===== src/rtl/ps2_frame_rx_pkg.sv =====
// Shared types and constants for the PS/2 frame receiver.
package ps2_pkg;

  typedef enum logic [1:0] {
    IDLE,
    DATA,
    PARITY,
    STOP
  } ps2_state_t;

  localparam logic [7:0] PS2_EXT = 8'hE0;
  localparam logic [7:0] PS2_BRK = 8'hF0;

endpackage


===== src/rtl/ps2_frame_rx_if.sv =====
// PS/2 pins in, decoded scan codes out; master is the receiver side.
interface ps2_frame_rx_if;

  logic       ps2_clk;
  logic       ps2_data;
  logic [7:0] code;
  logic       code_valid;
  logic       is_break;
  logic       is_extended;
  logic       frame_err;
  logic       busy;

  modport master (
    input  ps2_clk, ps2_data,
    output code, code_valid, is_break, is_extended, frame_err, busy
  );

  modport slave (
    output ps2_clk, ps2_data,
    input  code, code_valid, is_break, is_extended, frame_err, busy
  );

endinterface


===== src/rtl/ps2_frame_rx_sync_edge.sv =====
// Synchronises the PS/2 clock and data pins and flags synchronised clock falls.
module ps2_sync_edge #(
  parameter int unsigned SYNC_STAGES = 2
) (
  input  logic clk,
  input  logic reset,
  input  logic i_ps2_clk,
  input  logic i_ps2_data,
  output logic o_data,
  output logic o_fall
);

  logic [SYNC_STAGES-1:0] r_clk_sync;
  logic [SYNC_STAGES-1:0] r_data_sync;
  logic                   r_clk_prev;

  // Reset to the idle-high line level so release never fakes a falling edge.
  always_ff @(posedge clk or posedge reset) begin
    if (reset) begin
      r_clk_sync  <= '1;
      r_data_sync <= '1;
      r_clk_prev  <= 1'b1;
    end else begin
      r_clk_sync  <= {r_clk_sync[SYNC_STAGES-2:0], i_ps2_clk};
      r_data_sync <= {r_data_sync[SYNC_STAGES-2:0], i_ps2_data};
      r_clk_prev  <= r_clk_sync[SYNC_STAGES-1];
    end
  end

  assign o_data = r_data_sync[SYNC_STAGES-1];
  assign o_fall = r_clk_prev & ~r_clk_sync[SYNC_STAGES-1];

endmodule


===== src/rtl/ps2_frame_rx.sv =====
// PS/2 keyboard frame deserialiser with E0/F0 prefix folding and frame timeout.
module ps2_frame_rx
  import ps2_pkg::*;
#(
  parameter int unsigned SYNC_STAGES    = 2,
  parameter int unsigned TIMEOUT_CYCLES = 100000
) (
  input  logic           clk,
  input  logic           reset,
  ps2_frame_rx_if.master bus
);

  localparam int unsigned TW = $clog2(TIMEOUT_CYCLES + 1);

  logic       w_data;
  logic       w_fall;
  ps2_state_t r_state;
  ps2_state_t w_state_nxt;
  logic [2:0] r_bit_cnt;
  logic [7:0] r_sr;
  logic       r_parity;
  logic [TW-1:0] r_to_cnt;
  logic       r_ext_pending;
  logic       r_brk_pending;
  logic [7:0] r_code;
  logic       r_code_valid;
  logic       r_is_break;
  logic       r_is_extended;
  logic       r_frame_err;
  logic       r_busy;
  logic       w_timeout;
  logic       w_stop_fall;
  logic       w_good;

  ps2_sync_edge #(.SYNC_STAGES(SYNC_STAGES)) u_sync (
    .clk        (clk),
    .reset      (reset),
    .i_ps2_clk  (bus.ps2_clk),
    .i_ps2_data (bus.ps2_data),
    .o_data     (w_data),
    .o_fall     (w_fall)
  );

  always_ff @(posedge clk or posedge reset) begin
    if (reset) r_state <= IDLE;
    else       r_state <= w_state_nxt;
  end

  always_comb begin
    w_state_nxt = r_state;
    w_timeout   = 1'b0;
    w_stop_fall = 1'b0;
    w_good      = 1'b0;
    unique case (r_state)
      IDLE:   if (w_fall && !w_data) w_state_nxt = DATA;
      DATA:   if (w_fall && r_bit_cnt == 3'd7) w_state_nxt = PARITY;
      PARITY: if (w_fall) w_state_nxt = STOP;
      STOP: begin
        if (w_fall) begin
          w_state_nxt = IDLE;
          w_stop_fall = 1'b1;
          w_good      = w_data & (^{r_sr, r_parity});
        end
      end
      default: w_state_nxt = IDLE;
    endcase
    // A falling edge on the terminal-count cycle takes priority over the timeout.
    if (r_state != IDLE && !w_fall && r_to_cnt == TW'(TIMEOUT_CYCLES)) begin
      w_state_nxt = IDLE;
      w_timeout   = 1'b1;
    end
  end

  always_ff @(posedge clk or posedge reset) begin
    if (reset) begin
      r_bit_cnt     <= '0;
      r_sr          <= '0;
      r_parity      <= 1'b0;
      r_to_cnt      <= '0;
      r_ext_pending <= 1'b0;
      r_brk_pending <= 1'b0;
      r_code        <= '0;
      r_code_valid  <= 1'b0;
      r_is_break    <= 1'b0;
      r_is_extended <= 1'b0;
      r_frame_err   <= 1'b0;
      r_busy        <= 1'b0;
    end else begin
      r_code_valid <= 1'b0;
      r_frame_err  <= 1'b0;
      r_busy       <= (w_state_nxt != IDLE);

      if (r_state == IDLE || w_fall) r_to_cnt <= '0;
      else                           r_to_cnt <= r_to_cnt + 1'b1;

      if (r_state == IDLE && w_fall && !w_data) r_bit_cnt <= '0;
      if (r_state == DATA && w_fall) begin
        r_sr      <= {w_data, r_sr[7:1]};
        r_bit_cnt <= r_bit_cnt + 3'd1;
      end
      if (r_state == PARITY && w_fall) r_parity <= w_data;

      if (w_stop_fall) begin
        if (!w_good) begin
          r_frame_err   <= 1'b1;
          r_ext_pending <= 1'b0;
          r_brk_pending <= 1'b0;
        end else if (r_sr == PS2_EXT) begin
          r_ext_pending <= 1'b1;
        end else if (r_sr == PS2_BRK) begin
          r_brk_pending <= 1'b1;
        end else begin
          r_code        <= r_sr;
          r_is_break    <= r_brk_pending;
          r_is_extended <= r_ext_pending;
          r_code_valid  <= 1'b1;
          r_ext_pending <= 1'b0;
          r_brk_pending <= 1'b0;
        end
      end

      if (w_timeout) begin
        r_frame_err   <= 1'b1;
        r_ext_pending <= 1'b0;
        r_brk_pending <= 1'b0;
      end
    end
  end

  assign bus.code        = r_code;
  assign bus.code_valid  = r_code_valid;
  assign bus.is_break    = r_is_break;
  assign bus.is_extended = r_is_extended;
  assign bus.frame_err   = r_frame_err;
  assign bus.busy        = r_busy;

endmodule


===== src/flat_wrapper.sv =====
// flat-port wrapper written by rule: the top's interface ports become plain ports
module ps2_frame_rx_flat import ps2_pkg::*;
#(
  parameter int unsigned SYNC_STAGES    = 2,
  parameter int unsigned TIMEOUT_CYCLES = 100000
)
  (clk, reset, bus_ps2_clk, bus_ps2_data, bus_code, bus_code_valid, bus_is_break, bus_is_extended, bus_frame_err, bus_busy);
  ps2_frame_rx_if bus_i ();
  input  logic clk;
  input  logic reset;
  input wire logic [$bits(bus_i.ps2_clk)-1:0] bus_ps2_clk;
  input wire logic [$bits(bus_i.ps2_data)-1:0] bus_ps2_data;
  output wire logic [$bits(bus_i.code)-1:0] bus_code;
  output wire logic [$bits(bus_i.code_valid)-1:0] bus_code_valid;
  output wire logic [$bits(bus_i.is_break)-1:0] bus_is_break;
  output wire logic [$bits(bus_i.is_extended)-1:0] bus_is_extended;
  output wire logic [$bits(bus_i.frame_err)-1:0] bus_frame_err;
  output wire logic [$bits(bus_i.busy)-1:0] bus_busy;
  assign bus_i.ps2_clk = bus_ps2_clk;
  assign bus_i.ps2_data = bus_ps2_data;
  assign bus_code = bus_i.code;
  assign bus_code_valid = bus_i.code_valid;
  assign bus_is_break = bus_i.is_break;
  assign bus_is_extended = bus_i.is_extended;
  assign bus_frame_err = bus_i.frame_err;
  assign bus_busy = bus_i.busy;
  ps2_frame_rx #(.SYNC_STAGES(SYNC_STAGES), .TIMEOUT_CYCLES(TIMEOUT_CYCLES)) u_core (.clk(clk), .reset(reset), .bus(bus_i));
endmodule

===== config.mk =====
export PLATFORM = asap7
export DESIGN_NAME = ps2_frame_rx_flat
export DESIGN_NICKNAME = d
export VERILOG_FILES = /design/src/rtl/ps2_frame_rx_pkg.sv /design/src/rtl/ps2_frame_rx_if.sv /design/src/rtl/ps2_frame_rx_sync_edge.sv /design/src/rtl/ps2_frame_rx.sv /design/src/flat_wrapper.sv
export SDC_FILE = /design/constraint.sdc
export NUM_CORES = 1
export LEC_CHECK = 0
export BUFFER_PORTS_ARGS = -buffer_cell BUFx2_ASAP7_75t_R
export CAP_MARGIN = 10
export CORE_MARGIN = 2.5
export CORE_UTILIZATION = 63
export CORNER = WC
export CTS_BUF_LIST = BUFx16f_ASAP7_75t_R
export CTS_CLUSTER_SIZE = 25
export DETAILED_ROUTE_END_ITERATION = 10
export HOLD_SLACK_MARGIN = 2.0
export PLACE_DENSITY = 0.8
export SETUP_SLACK_MARGIN = 20.0
export SLEW_MARGIN = 20
export SYNTH_ARGS = -nofsm -noshare
export SYNTH_HDL_FRONTEND = slang
export SYNTH_SLANG_ARGS = --single-unit

===== constraint.sdc =====
# times in ps, capacitances in fF
create_clock -name clk -period 1010 [get_ports clk]
set_input_delay 101 -clock clk [delete_from_list [all_inputs] [get_ports clk]]
set_output_delay 101 -clock clk [all_outputs]
set_load 5 [all_outputs]

# --- Yosys cells after proc, flatten, opt, wreduce, memory -nomap -nowiden ---
# Cells that the tools add are included.
op_classes:
  shift: 0
  order_cmp: 0
  n_addsub: 2
  eq_ne: 9
  mul: 0
  bitwise: 5
  n_reduce_logical: 20
  div: 0
  mux: 31
ops:
  columns: ["operator", "count"]
  rows:
  - ["$mux W1", 22]
  - ["$add A17 B1 Y17 const B", 1]
  - ["$eq A17 B17 Y1 const B", 1]
  - ["$mux W17", 1]
  - ["$eq A8 B8 Y1 const B", 2]
  - ["$mux W2", 5]
  - ["$reduce_xor A9 Y1", 1]
  - ["$logic_and A1 B1 Y1", 8]
  - ["$pmux W2 S4", 1]
  - ["$reduce_bool A2 Y1", 4]
  - ["$mux W3", 2]
  - ["$eq A2 B2 Y1 const B", 2]
  - ["$ne A4 B3 Y1 const B", 1]
  - ["$reduce_and A2 Y1", 2]
  - ["$reduce_and A4 Y1", 1]
  - ["$add A3 B1 Y3 const B", 1]
  - ["$eq A3 B3 Y1 const B", 1]
  - ["$ne A3 B2 Y1 const B", 1]
  - ["$not A1 Y1", 3]
  - ["$and A1 B1 Y1", 2]
  - ["$eq A2 B1 Y1 const B", 1]
  - ["$logic_not A1 Y1", 2]
  - ["$logic_not A2 Y1", 1]
  - ["$logic_or A1 B1 Y1", 1]
totals:
  elab_cells: 83
  ff_bits: 51
  mem_count: 0
  latchBits: 0
  romBits: 0
  out_inout_bits: 13
  ram_bits: 0
  in_bits: 4

# --- Longest topological paths before layout ---
# Gate-level depths: netlist (run 1).
logic_depth:
  depth_word: 8
  mapped_depth: 7
  ltp_nobuf: 6

# --- Cells and area by module ---
# Synthesis (run 1) repeated with hierarchy kept, for this count alone.
hier_totals:
  cells_unflattened: 237
  area_unflattened_um2: 36.348
modules_own_cells:
  columns: ["mod", "instances", "area_per_inst_um2", "cells_per_inst", "seq_area_each_um2"]
  rows:
  - ["ps2_frame_rx", 1, 34.001, 225, 17.438]
  - ["ps2_sync_edge", 1, 2.347, 12, 1.895]

# --- Least setup slack after synthesis (run 1) ---
# OpenSTA, ideal clock, no wires.
synth_path:
  path_kind: "register to register"
  start: "register u_core.r_to_cnt[0]"
  end: "register u_core.r_to_cnt[16]"
  path_stages_with_launch: 7
  arrival_time_ps: 466.4
  setup_time_ps: 35.6
  slack_ps: 508.0
  path_cell_list: "DFFASRHQNx1 OR5x1 OR5x1 OR3x1 OR2x2 OAI21x1 AND3x2"
synth_via:
  elab_chain_cells: 2
synth_rtl:
  columns: ["item", "line", "source"]
  rows:
  - ["start: declaration", "ps2_frame_rx.sv:22", "logic [TW-1:0] r_to_cnt;"]
  - ["start signal: assignment", "ps2_frame_rx.sv:94", "else r_to_cnt <= r_to_cnt + 1'b1;"]
  - ["$add A17 B1 Y17", "ps2_frame_rx.sv:94", null]
  - ["$mux W17", "ps2_frame_rx.sv:93", "if (r_state == IDLE || w_fall) r_to_cnt <= '0;"]
# No other way between the ends.
# A chain may end at the register's enable or synchronous reset.

# --- Worst setup path after layout (run 1) ---
layout_path:
  start: "register u_core.r_sr[5]"
  end: "register u_core.r_code[0], in the netlist u_core.bus.code[0]"
layout_via:
  elab_chain_cells: 5
  word_cells_on_any_way: 9
  classes_between: "2 x eq/ne; 2 x mux; 3 x bitwise; 2 x reduce/logical"
layout_rtl:
  columns: ["item", "line", "source"]
  rows:
  - ["start: declaration", "ps2_frame_rx.sv:20", "logic [7:0] r_sr;"]
  - ["start signal: assignment", "ps2_frame_rx.sv:98", "r_sr <= {w_data, r_sr[7:1]};"]
  - ["$reduce_xor A9 Y1", "ps2_frame_rx.sv:62", "w_good = w_data & (^{r_sr, r_parity});"]
  - ["$and A1 B1 Y1", "ps2_frame_rx.sv:62", null]
  - ["$mux W1", "ps2_frame_rx.sv:59", "if (w_fall) begin"]
  - ["$mux W1", "ps2_frame_rx.sv:54", "unique case (r_state)"]
  - ["$reduce_and A4 Y1 (no line) *", null, null]
  - ["end signal: assignment", "ps2_frame_rx.sv:113", "r_code <= r_sr;"]
  - ["end: declaration", "ps2_frame_rx.sv:25", "logic [7:0] r_code;"]
# Every way passes the cells marked *; elsewhere a longest branch is shown, timed or not.

==> metrics.md, run 1 <==
| Metric | Value |
|---|---|
| Post-route setup TNS | 0 ps |
| Largest vdd supply drop | 1.53 mV |
| TritonCTS clock tree | done |
| Gr usage total | 4.43% |
| Die H | 12.5 um |
| Post-CTS Setup Bufs | 0 |
| Worst slack at placement | 462 ps |
| Clk pin slew, worst setup/hold paths | 16 ps |
| DRC violations left | 0 |
| Sequential-to-total area share from yosys stat | 53.9% |
| Clock latency on the worst-skew pair | 57 ps |
| Ports | 17 |
| GRT M4 Usage | 1.36% |
| Sw Pwr | 61.3 uW |
| CTS resizes | 0 |
| Final WS setup | 456 ps |
| Max-Cap Viols | 0 |
| Slew margin rel. | 35.8% |
| Commonest cells after routing, fill and taps aside | DFFASRHQNx1, TIEHIx1, INVx1 |
| Sw Share | 34.7% |
| RR Startpoint | u_core.r_sr[5] |
| First-pass iteration count of the detailed router | 4 |
| Area growth syn-to-layout | 17.5% |
| Setup crit start kind | flip-flop |
| DP Area | 40.4 sq um |
| Final ANT Viol Nets | 0 |
| Post-route minimum period | 554 ps |
| Yosys cell types | 24 |
| FF-to-FF path depth | 6 |
| Layer carrying the most global-route usage | M2 |
| Setup crit start | u_core.r_sr[5] |
| Die width | 12.5 um |
| WL/cell | 1.54 um |
| Total CTS buffers | 5 |
| Largest net degree at the start of global routing | 34 |
| Asr flop ratio synth | 100% |
| Worst-path cell chain | XNOR2x2, XNOR2x2, XOR2x2, OR4x1, NAND2x1, OA21x2 |
| Vias in the first global route | 2034 |
| Crit path max fanout | 11 |
| CTS sink count | 51 |
| Post-synth top flop | DFFASRHQNx1 |
| Initial Utilization | 65.6% |
| Vias | 2260 |
| H-tree depth reported by CTS | 2 |
| # port buffers | 16 |
| R2r endpoint | u_core.bus.code[0] |
| Tightest Pin Transition | 206 ps |
| Root Buffer | BUFx16f |
| Clk network pwr share | 24.9% |
| Placer Congestion | 0.567 |
| Final Core Density | 77.1% |
| Max clock buf depth | 2 |
| HPWL Detailed | 415 um |
| Core Footprint | 54.7 sq um |
| Sequential share of power | 35.9% |
| Layout cell share with drive strength beyond 1 | 24.1% |
| DRT iter0 DRCs | 92 |
| Comb pwr share | 39.1% |
| Internal | 115 uW |
| Nature of the critical path endpoint | flip-flop |
| First-pass GRT wire length | 958 um |
| Critical path endpoint | u_core.bus.code[0] |
| Hold Crit Class | in2reg |
| Ant diodes | 0 |
| Final Hold Violating Endpoints | 0 |
| Final std cells w/o fill | 361 |
| Pwr dens | 4190 nW/um^2 |
| RSZ-0062 raised after global routing | false |
| Design area | 42.2 sq um |
| Critical path arrival | 578 ps |
| Post-Route WL | 556 um |
| Fmax | 1.80 GHz |
| Placed Cells | 353 |
| Total congestion overflow | 0 |
| Hold Buf Count CTS | 0 |
| Crit Path Category | reg2reg |
| Critical-path top delay cell | DFFASRHQNx1 |
| Max-slew violations | 0 |
| Clock skew | 4.55 ps |
| Yosys warns | 1 |
| Leakage power total | 0.425 uW |
| Via density | 6.26 |
| Crit share post-route | 54.9% |
| Worst Path Required | 1034 ps |
| Final setup vio count | 0 |
| Synth Area per Inst | 0.150 sq um |
| R2R setup slack | 456 ps |
| CP max stage delay | 106 ps |
| Yosys reg bits | 51 |
| Die Footprint | 157 sq um |
| Outcome | completed |
| M3 usage | 8.31% |
| CP dominant cell by count | XNOR2x2 |
| Fin nets | 310 |
| Post-Synthesis Cells | 239 |
| Rows | 27 |
| Syn Std Cell Area | 35.9 sq um |
| M2 Usage GRT | 10.9% |
## flip-flops by register name, indices dropped and copies added, names as in the netlist, 2 cells and up
| signal | count |
|---|---|
| u_core.bus.code | 8 |
| u_core.r_bit_cnt | 3 |
| u_core.r_sr | 8 |
| u_core.r_state | 2 |
| u_core.r_to_cnt | 17 |
| u_core.u_sync.r_clk_sync | 2 |
| u_core.u_sync.r_data_sync | 2 |
## cell families after synthesis
group	Yosys count	share of synthesized area (%)
simple gates	89	22.3
flops	51	53.9
compound gates	44	13.0
buf+inv	43	5.85
xor+xnor	11	4.91
other cells	1	0.122
## synthesized netlist by cell type, types with 5 or more instances
| library cell | n | area, sq um |
|---|---|---|
| AOI21x1 | 9 | 1.05 |
| OA21x2 | 15 | 1.53 |
| INVx1 | 36 | 1.57 |
| NAND2x1 | 20 | 1.75 |
| BUFx2 | 6 | 0.437 |
| XNOR2x2 | 8 | 1.28 |
| OAI21x1 | 6 | 0.700 |
| AO21x1 | 10 | 0.875 |
| NOR2x1 | 5 | 0.437 |
| AND3x1 | 22 | 1.92 |
| AND2x2 | 11 | 0.962 |
| DFFASRHQNx1 | 51 | 19.3 |
| OR2x2 | 7 | 0.612 |
| OR3x1 | 13 | 1.14 |
## worst min-delay path by stage
stage | depth (start not counted) | start | endpoint
finish | 1 | bus_ps2_clk | u_core.u_sync.r_clk_sync[0]
global route | 1 | bus_ps2_data | u_core.u_sync.r_data_sync[0]
floorplan | 1 | u_core.u_sync.r_clk_sync[0] | u_core.u_sync.r_clk_sync[1]
detailed placement | 1 | u_core.u_sync.r_data_sync[0] | u_core.u_sync.r_data_sync[1]
global placement | 1 | u_core.u_sync.r_data_sync[0] | u_core.u_sync.r_data_sync[1]
CTS | 1 | bus_ps2_clk | u_core.u_sync.r_clk_sync[0]
## cell type report
type,count,area (sq um)
sequential,51,19.3
multi-input combinational,144,14.4
fill,281,12.5
tie,51,2.23
clock buffer,5,1.60
inverter,36,1.59
tap,54,1.57
timing repair buffer,17,1.25
clock inverter,3,0.190
## critical path: cells and delay by family (launching register included)
family / cells / cell delay [ps]
and+or+nand+nor: 2 / 197
xor gates and xnor gates: 3 / 158
DFF: 1 / 106
AOI/OAI and AO/OA: 1 / 60
## power by group through the flow
stage / logic, uW / registers [uW] / clock network (uW)
detailed placement: 69.3 / 64.1 / 0
global route: 72.8 / 64.6 / 46.2
floorplan: 61.9 / 61.9 / 0
finish: 69.2 / 63.6 / 44.1
CTS: 69.6 / 63.5 / 44.5
global placement: 68.7 / 64.0 / 0
## stage by stage
| step | hold WS (ps) | total power (uW) |
|---|---|---|
| 2_1_floorplan | 67.2 | 124 |
| 6_report | 46.9 | 177 |
| 4_1_cts | 46.3 | 178 |
| 3_3_place_gp | 69.4 | 133 |
| 3_5_place_dp | 70.8 | 133 |
| 5_1_grt | 45.6 | 184 |
## routing by layer
| layer | wire, um | share of wire, % |
|---|---|---|
| M2 | 223 | 40 |
| M3 | 269 | 48 |
| M4 | 51 | 9.2 |
| M5 | 11 | 2.0 |
| M6 | 0 | 0 |
| M7 | 0 | 0 |
Note: power is estimated with default switching activity, not from simulation.
==> run 2: changes to the inputs <==
- CORE_UTILIZATION: 63 -> 60
- PLACE_DENSITY: 0.8 -> 0.77
- clock period: 1010 -> 550 ps (I/O delays scaled with it)
==> run 2 against run 1 <==
Compared with the run above:
- clock power grew 80%
- worst hold slack lost 21 ps
- clock-buffer cell count is the same
- combinational power grew 91%
- sequential share of layout area shrank 0.70 points
- utilization shrank 0.46 points
- design area grew 1.6%
- global-route usage grew 0.084 points
- cell count grew 2.5%
- flip-flop and latch count is the same
- critical endpoint is now u_core.r_to_cnt[16]
- largest cell class unchanged
- largest power group unchanged
==> metrics.md, run 2 (synthesis gave the netlist of run 1 again) <==
| Metric | Value |
|---|---|
| Die H | 12.7 um (+1.5%) |
| Area growth syn-to-layout | 19.4% |
| Crit path max fanout | 5 (-6) |
| First-pass GRT wire length | 984 um (+2.7%) |
| Total congestion overflow | 0 (unchanged) |
| Clk pin slew, worst setup/hold paths | 17 ps (about the same) |
| Vias in the first global route | 2038 (+0.20%) |
| DRT iter0 DRCs | 82 (-11%) |
| Post-Route WL | 580 um (+4.3%) |
| Largest net degree at the start of global routing | 30 (-12%) |
| WL/cell | 1.57 um (+1.8%) |
| Slew margin rel. | 38.6% (+2.8 points) |
| RSZ-0062 raised after global routing | false |
| Post-CTS Setup Bufs | 0 (unchanged) |
| Nature of the critical path endpoint | flip-flop |
| Core Footprint | 55.9 sq um (+2.2%) |
| Max-Cap Viols | 0 (unchanged) |
| Pwr dens | 7590 nW/um^2 (+81%) |
| H-tree depth reported by CTS | 2 (unchanged) |
| Gr usage total | 4.52% (+0.084 points) |
| FF-to-FF path depth | 6 (unchanged) |
| Leakage power total | 0.437 uW (+2.8%) |
| Root Buffer | BUFx16f |
| GRT M4 Usage | 1.43% (+0.076 points) |
| Outcome | completed |
| Clock skew | 3.67 ps (-0.884 ps) |
| Fmax | 2.03 GHz (+12%) |
| # port buffers | 16 (unchanged) |
| Ports | 17 (unchanged) |
| Filler cell count | 296 (+5.3%) |
| Critical path arrival | 518 ps (-60 ps) |
| Worst Path Required | 574 ps (-459 ps) |
| Critical-path top delay cell | DFFASRHQNx1 |
| Clock latency on the worst-skew pair | 57 ps (about the same) |
| Fin nets | 320 (+3.2%) |
| Hold path start | bus_ps2_clk |
| Post-route setup TNS | 0 ps (unchanged) |
| TritonCTS clock tree | done |
| RR Startpoint | u_core.r_to_cnt[2] |
| Layer carrying the most global-route usage | M2 |
| Final setup vio count | 0 (unchanged) |
| R2r endpoint | u_core.r_to_cnt[16] |
| M3 usage | 8.71% (+0.40 points) |
| First-pass iteration count of the detailed router | 4 (unchanged) |
| Post-route minimum period | 493 ps (-60.7 ps) |
| DRC violations left | 0 (unchanged) |
| CP dominant cell by count | OR5x1 |
| Final Hold Violating Endpoints | 0 (unchanged) |
| Max clock buf depth | 2 (unchanged) |
| Layout cell share with drive strength beyond 1 | 26.3% (+2.2 points) |
| Register area | 19.3 sq um (unchanged) |
| Initial Utilization | 64.2% (-1.4 points) |
| Via density | 6.18 (-1.2%) |
| CP max stage delay | 107 ps (about the same) |
| Hold Crit Class | in2reg |
| Number of stages on the worst hold path | 2 (+1) |
| Max-slew violations | 0 (unchanged) |
| Worst-path cell chain | OR5x1, OR5x1, OR3x1, OR2x2, OAI21x1, AND3x2 |
| Total power draw | 325 uW (+84%) |
| Multi-input logic area | 14.4 sq um (unchanged) |
| Die Footprint | 162 sq um (+3.0%) |
| Total CTS buffers | 5 (unchanged) |
| Die width | 12.7 um (+1.5%) |
| Tightest Pin Transition | 197 ps (-9.06 ps) |
| Hold EP | u_core.u_sync.r_clk_sync[0] |
| R2R setup slack | 57 ps (-399 ps) |
| Crit Path Category | reg2reg |
| Placer Congestion | 0.546 (-3.8%) |
| CTS resizes | 0 (unchanged) |
| Final ANT Viol Nets | 0 (unchanged) |
| Ant diodes | 0 (unchanged) |
| Setup crit start kind | flip-flop |
| Commonest cells after routing, fill and taps aside | DFFASRHQNx1, TIEHIx1, INVx1 |
| Crit share post-route | 89.7% (+35 points) |
| Vias | 2288 (+1.2%) |
| CTS sink count | 51 (unchanged) |
| HPWL Detailed | 430 um (+3.6%) |
| Largest vdd supply drop | 2.70 mV (+76%) |
| Most flops, register | u_core.r_to_cnt |
| Max FFs per register | 17 (unchanged) |
| Rows | 27 (unchanged) |
| M2 Usage GRT | 10.8% (-0.10 points) |
## run 2: changes by cell type in the layout (fill, tap and decap cells not counted), sizes merged
| cell | before | now |
|---|---|---|
| BUF | 22 | 32 |
| INV | 39 | 38 |
## run 2: final cells by class
| cell class | count | share of cell area [%] |
|---|---|---|
| clock buffer | 5 | 3.74 |
| clock inverter | 2 | 0.272 |
| inverter | 36 | 3.71 |
| multi-input combinational | 144 | 33.7 |
| sequential | 51 | 45.1 |
| tap | 54 | 3.67 |
| tie | 51 | 5.21 |
| timing repair buffer | 27 | 4.63 |
## run 2: critical path: cells and delay by family (launching register included)
family	cells	cell delay, ps
compound gates	1	22
simple gates	5	332
flops	1	107
## run 2: where the power goes
group / internal [uW] / switching, uW
combinational: 67.8 / 64.1
clock: 49.7 / 29.7
sequential: 95.5 / 18.1
total: 213 / 112
## run 2: worst max path at each step
stage	startpoint	endpoint	slack, ps	depth (start not counted)
global placement	u_core.r_to_cnt[2]	u_core.r_to_cnt[16]	67	6
detailed placement	u_core.r_to_cnt[2]	u_core.r_to_cnt[16]	59	6
floorplan	u_core.r_to_cnt[0]	u_core.r_to_cnt[16]	48	6
finish	u_core.r_to_cnt[2]	u_core.r_to_cnt[16]	57	6
global route	u_core.r_to_cnt[3]	u_core.r_to_cnt[16]	47	6
CTS	u_core.r_to_cnt[2]	u_core.r_to_cnt[16]	58	6
## run 2: repair_timing
item / 4_1_cts / 5_1_grt
hold buffers: 2 / 0
hold endpoints to repair: 2 / 0
endpoints found under the setup margin: 0 / 0
## run 2: per-stage QoR
step | instances | util, % | hold slack (ps) | area [sq um] | setup slack [ps]
after floorplan | 289 | - | 36.1 | 38.1 | 48.0
after global placement | 361 | 73.3 | 61.8 | 41.0 | 66.7
after detailed placement | 361 | 73.3 | 61.9 | 41.0 | 58.9
after CTS | 370 | 76.7 | 26.1 | 42.9 | 58.0
after global routing | 370 | 76.7 | 24.6 | 42.9 | 47.1
final | 370 | 76.7 | 25.9 | 42.9 | 56.6
## run 2: metal layers
metal	up-vias	wire, um
M2	1278	234
M3	113	290
M4	15	46
M7	-	0
M6	0	0
M5	0	9
M1	882	-
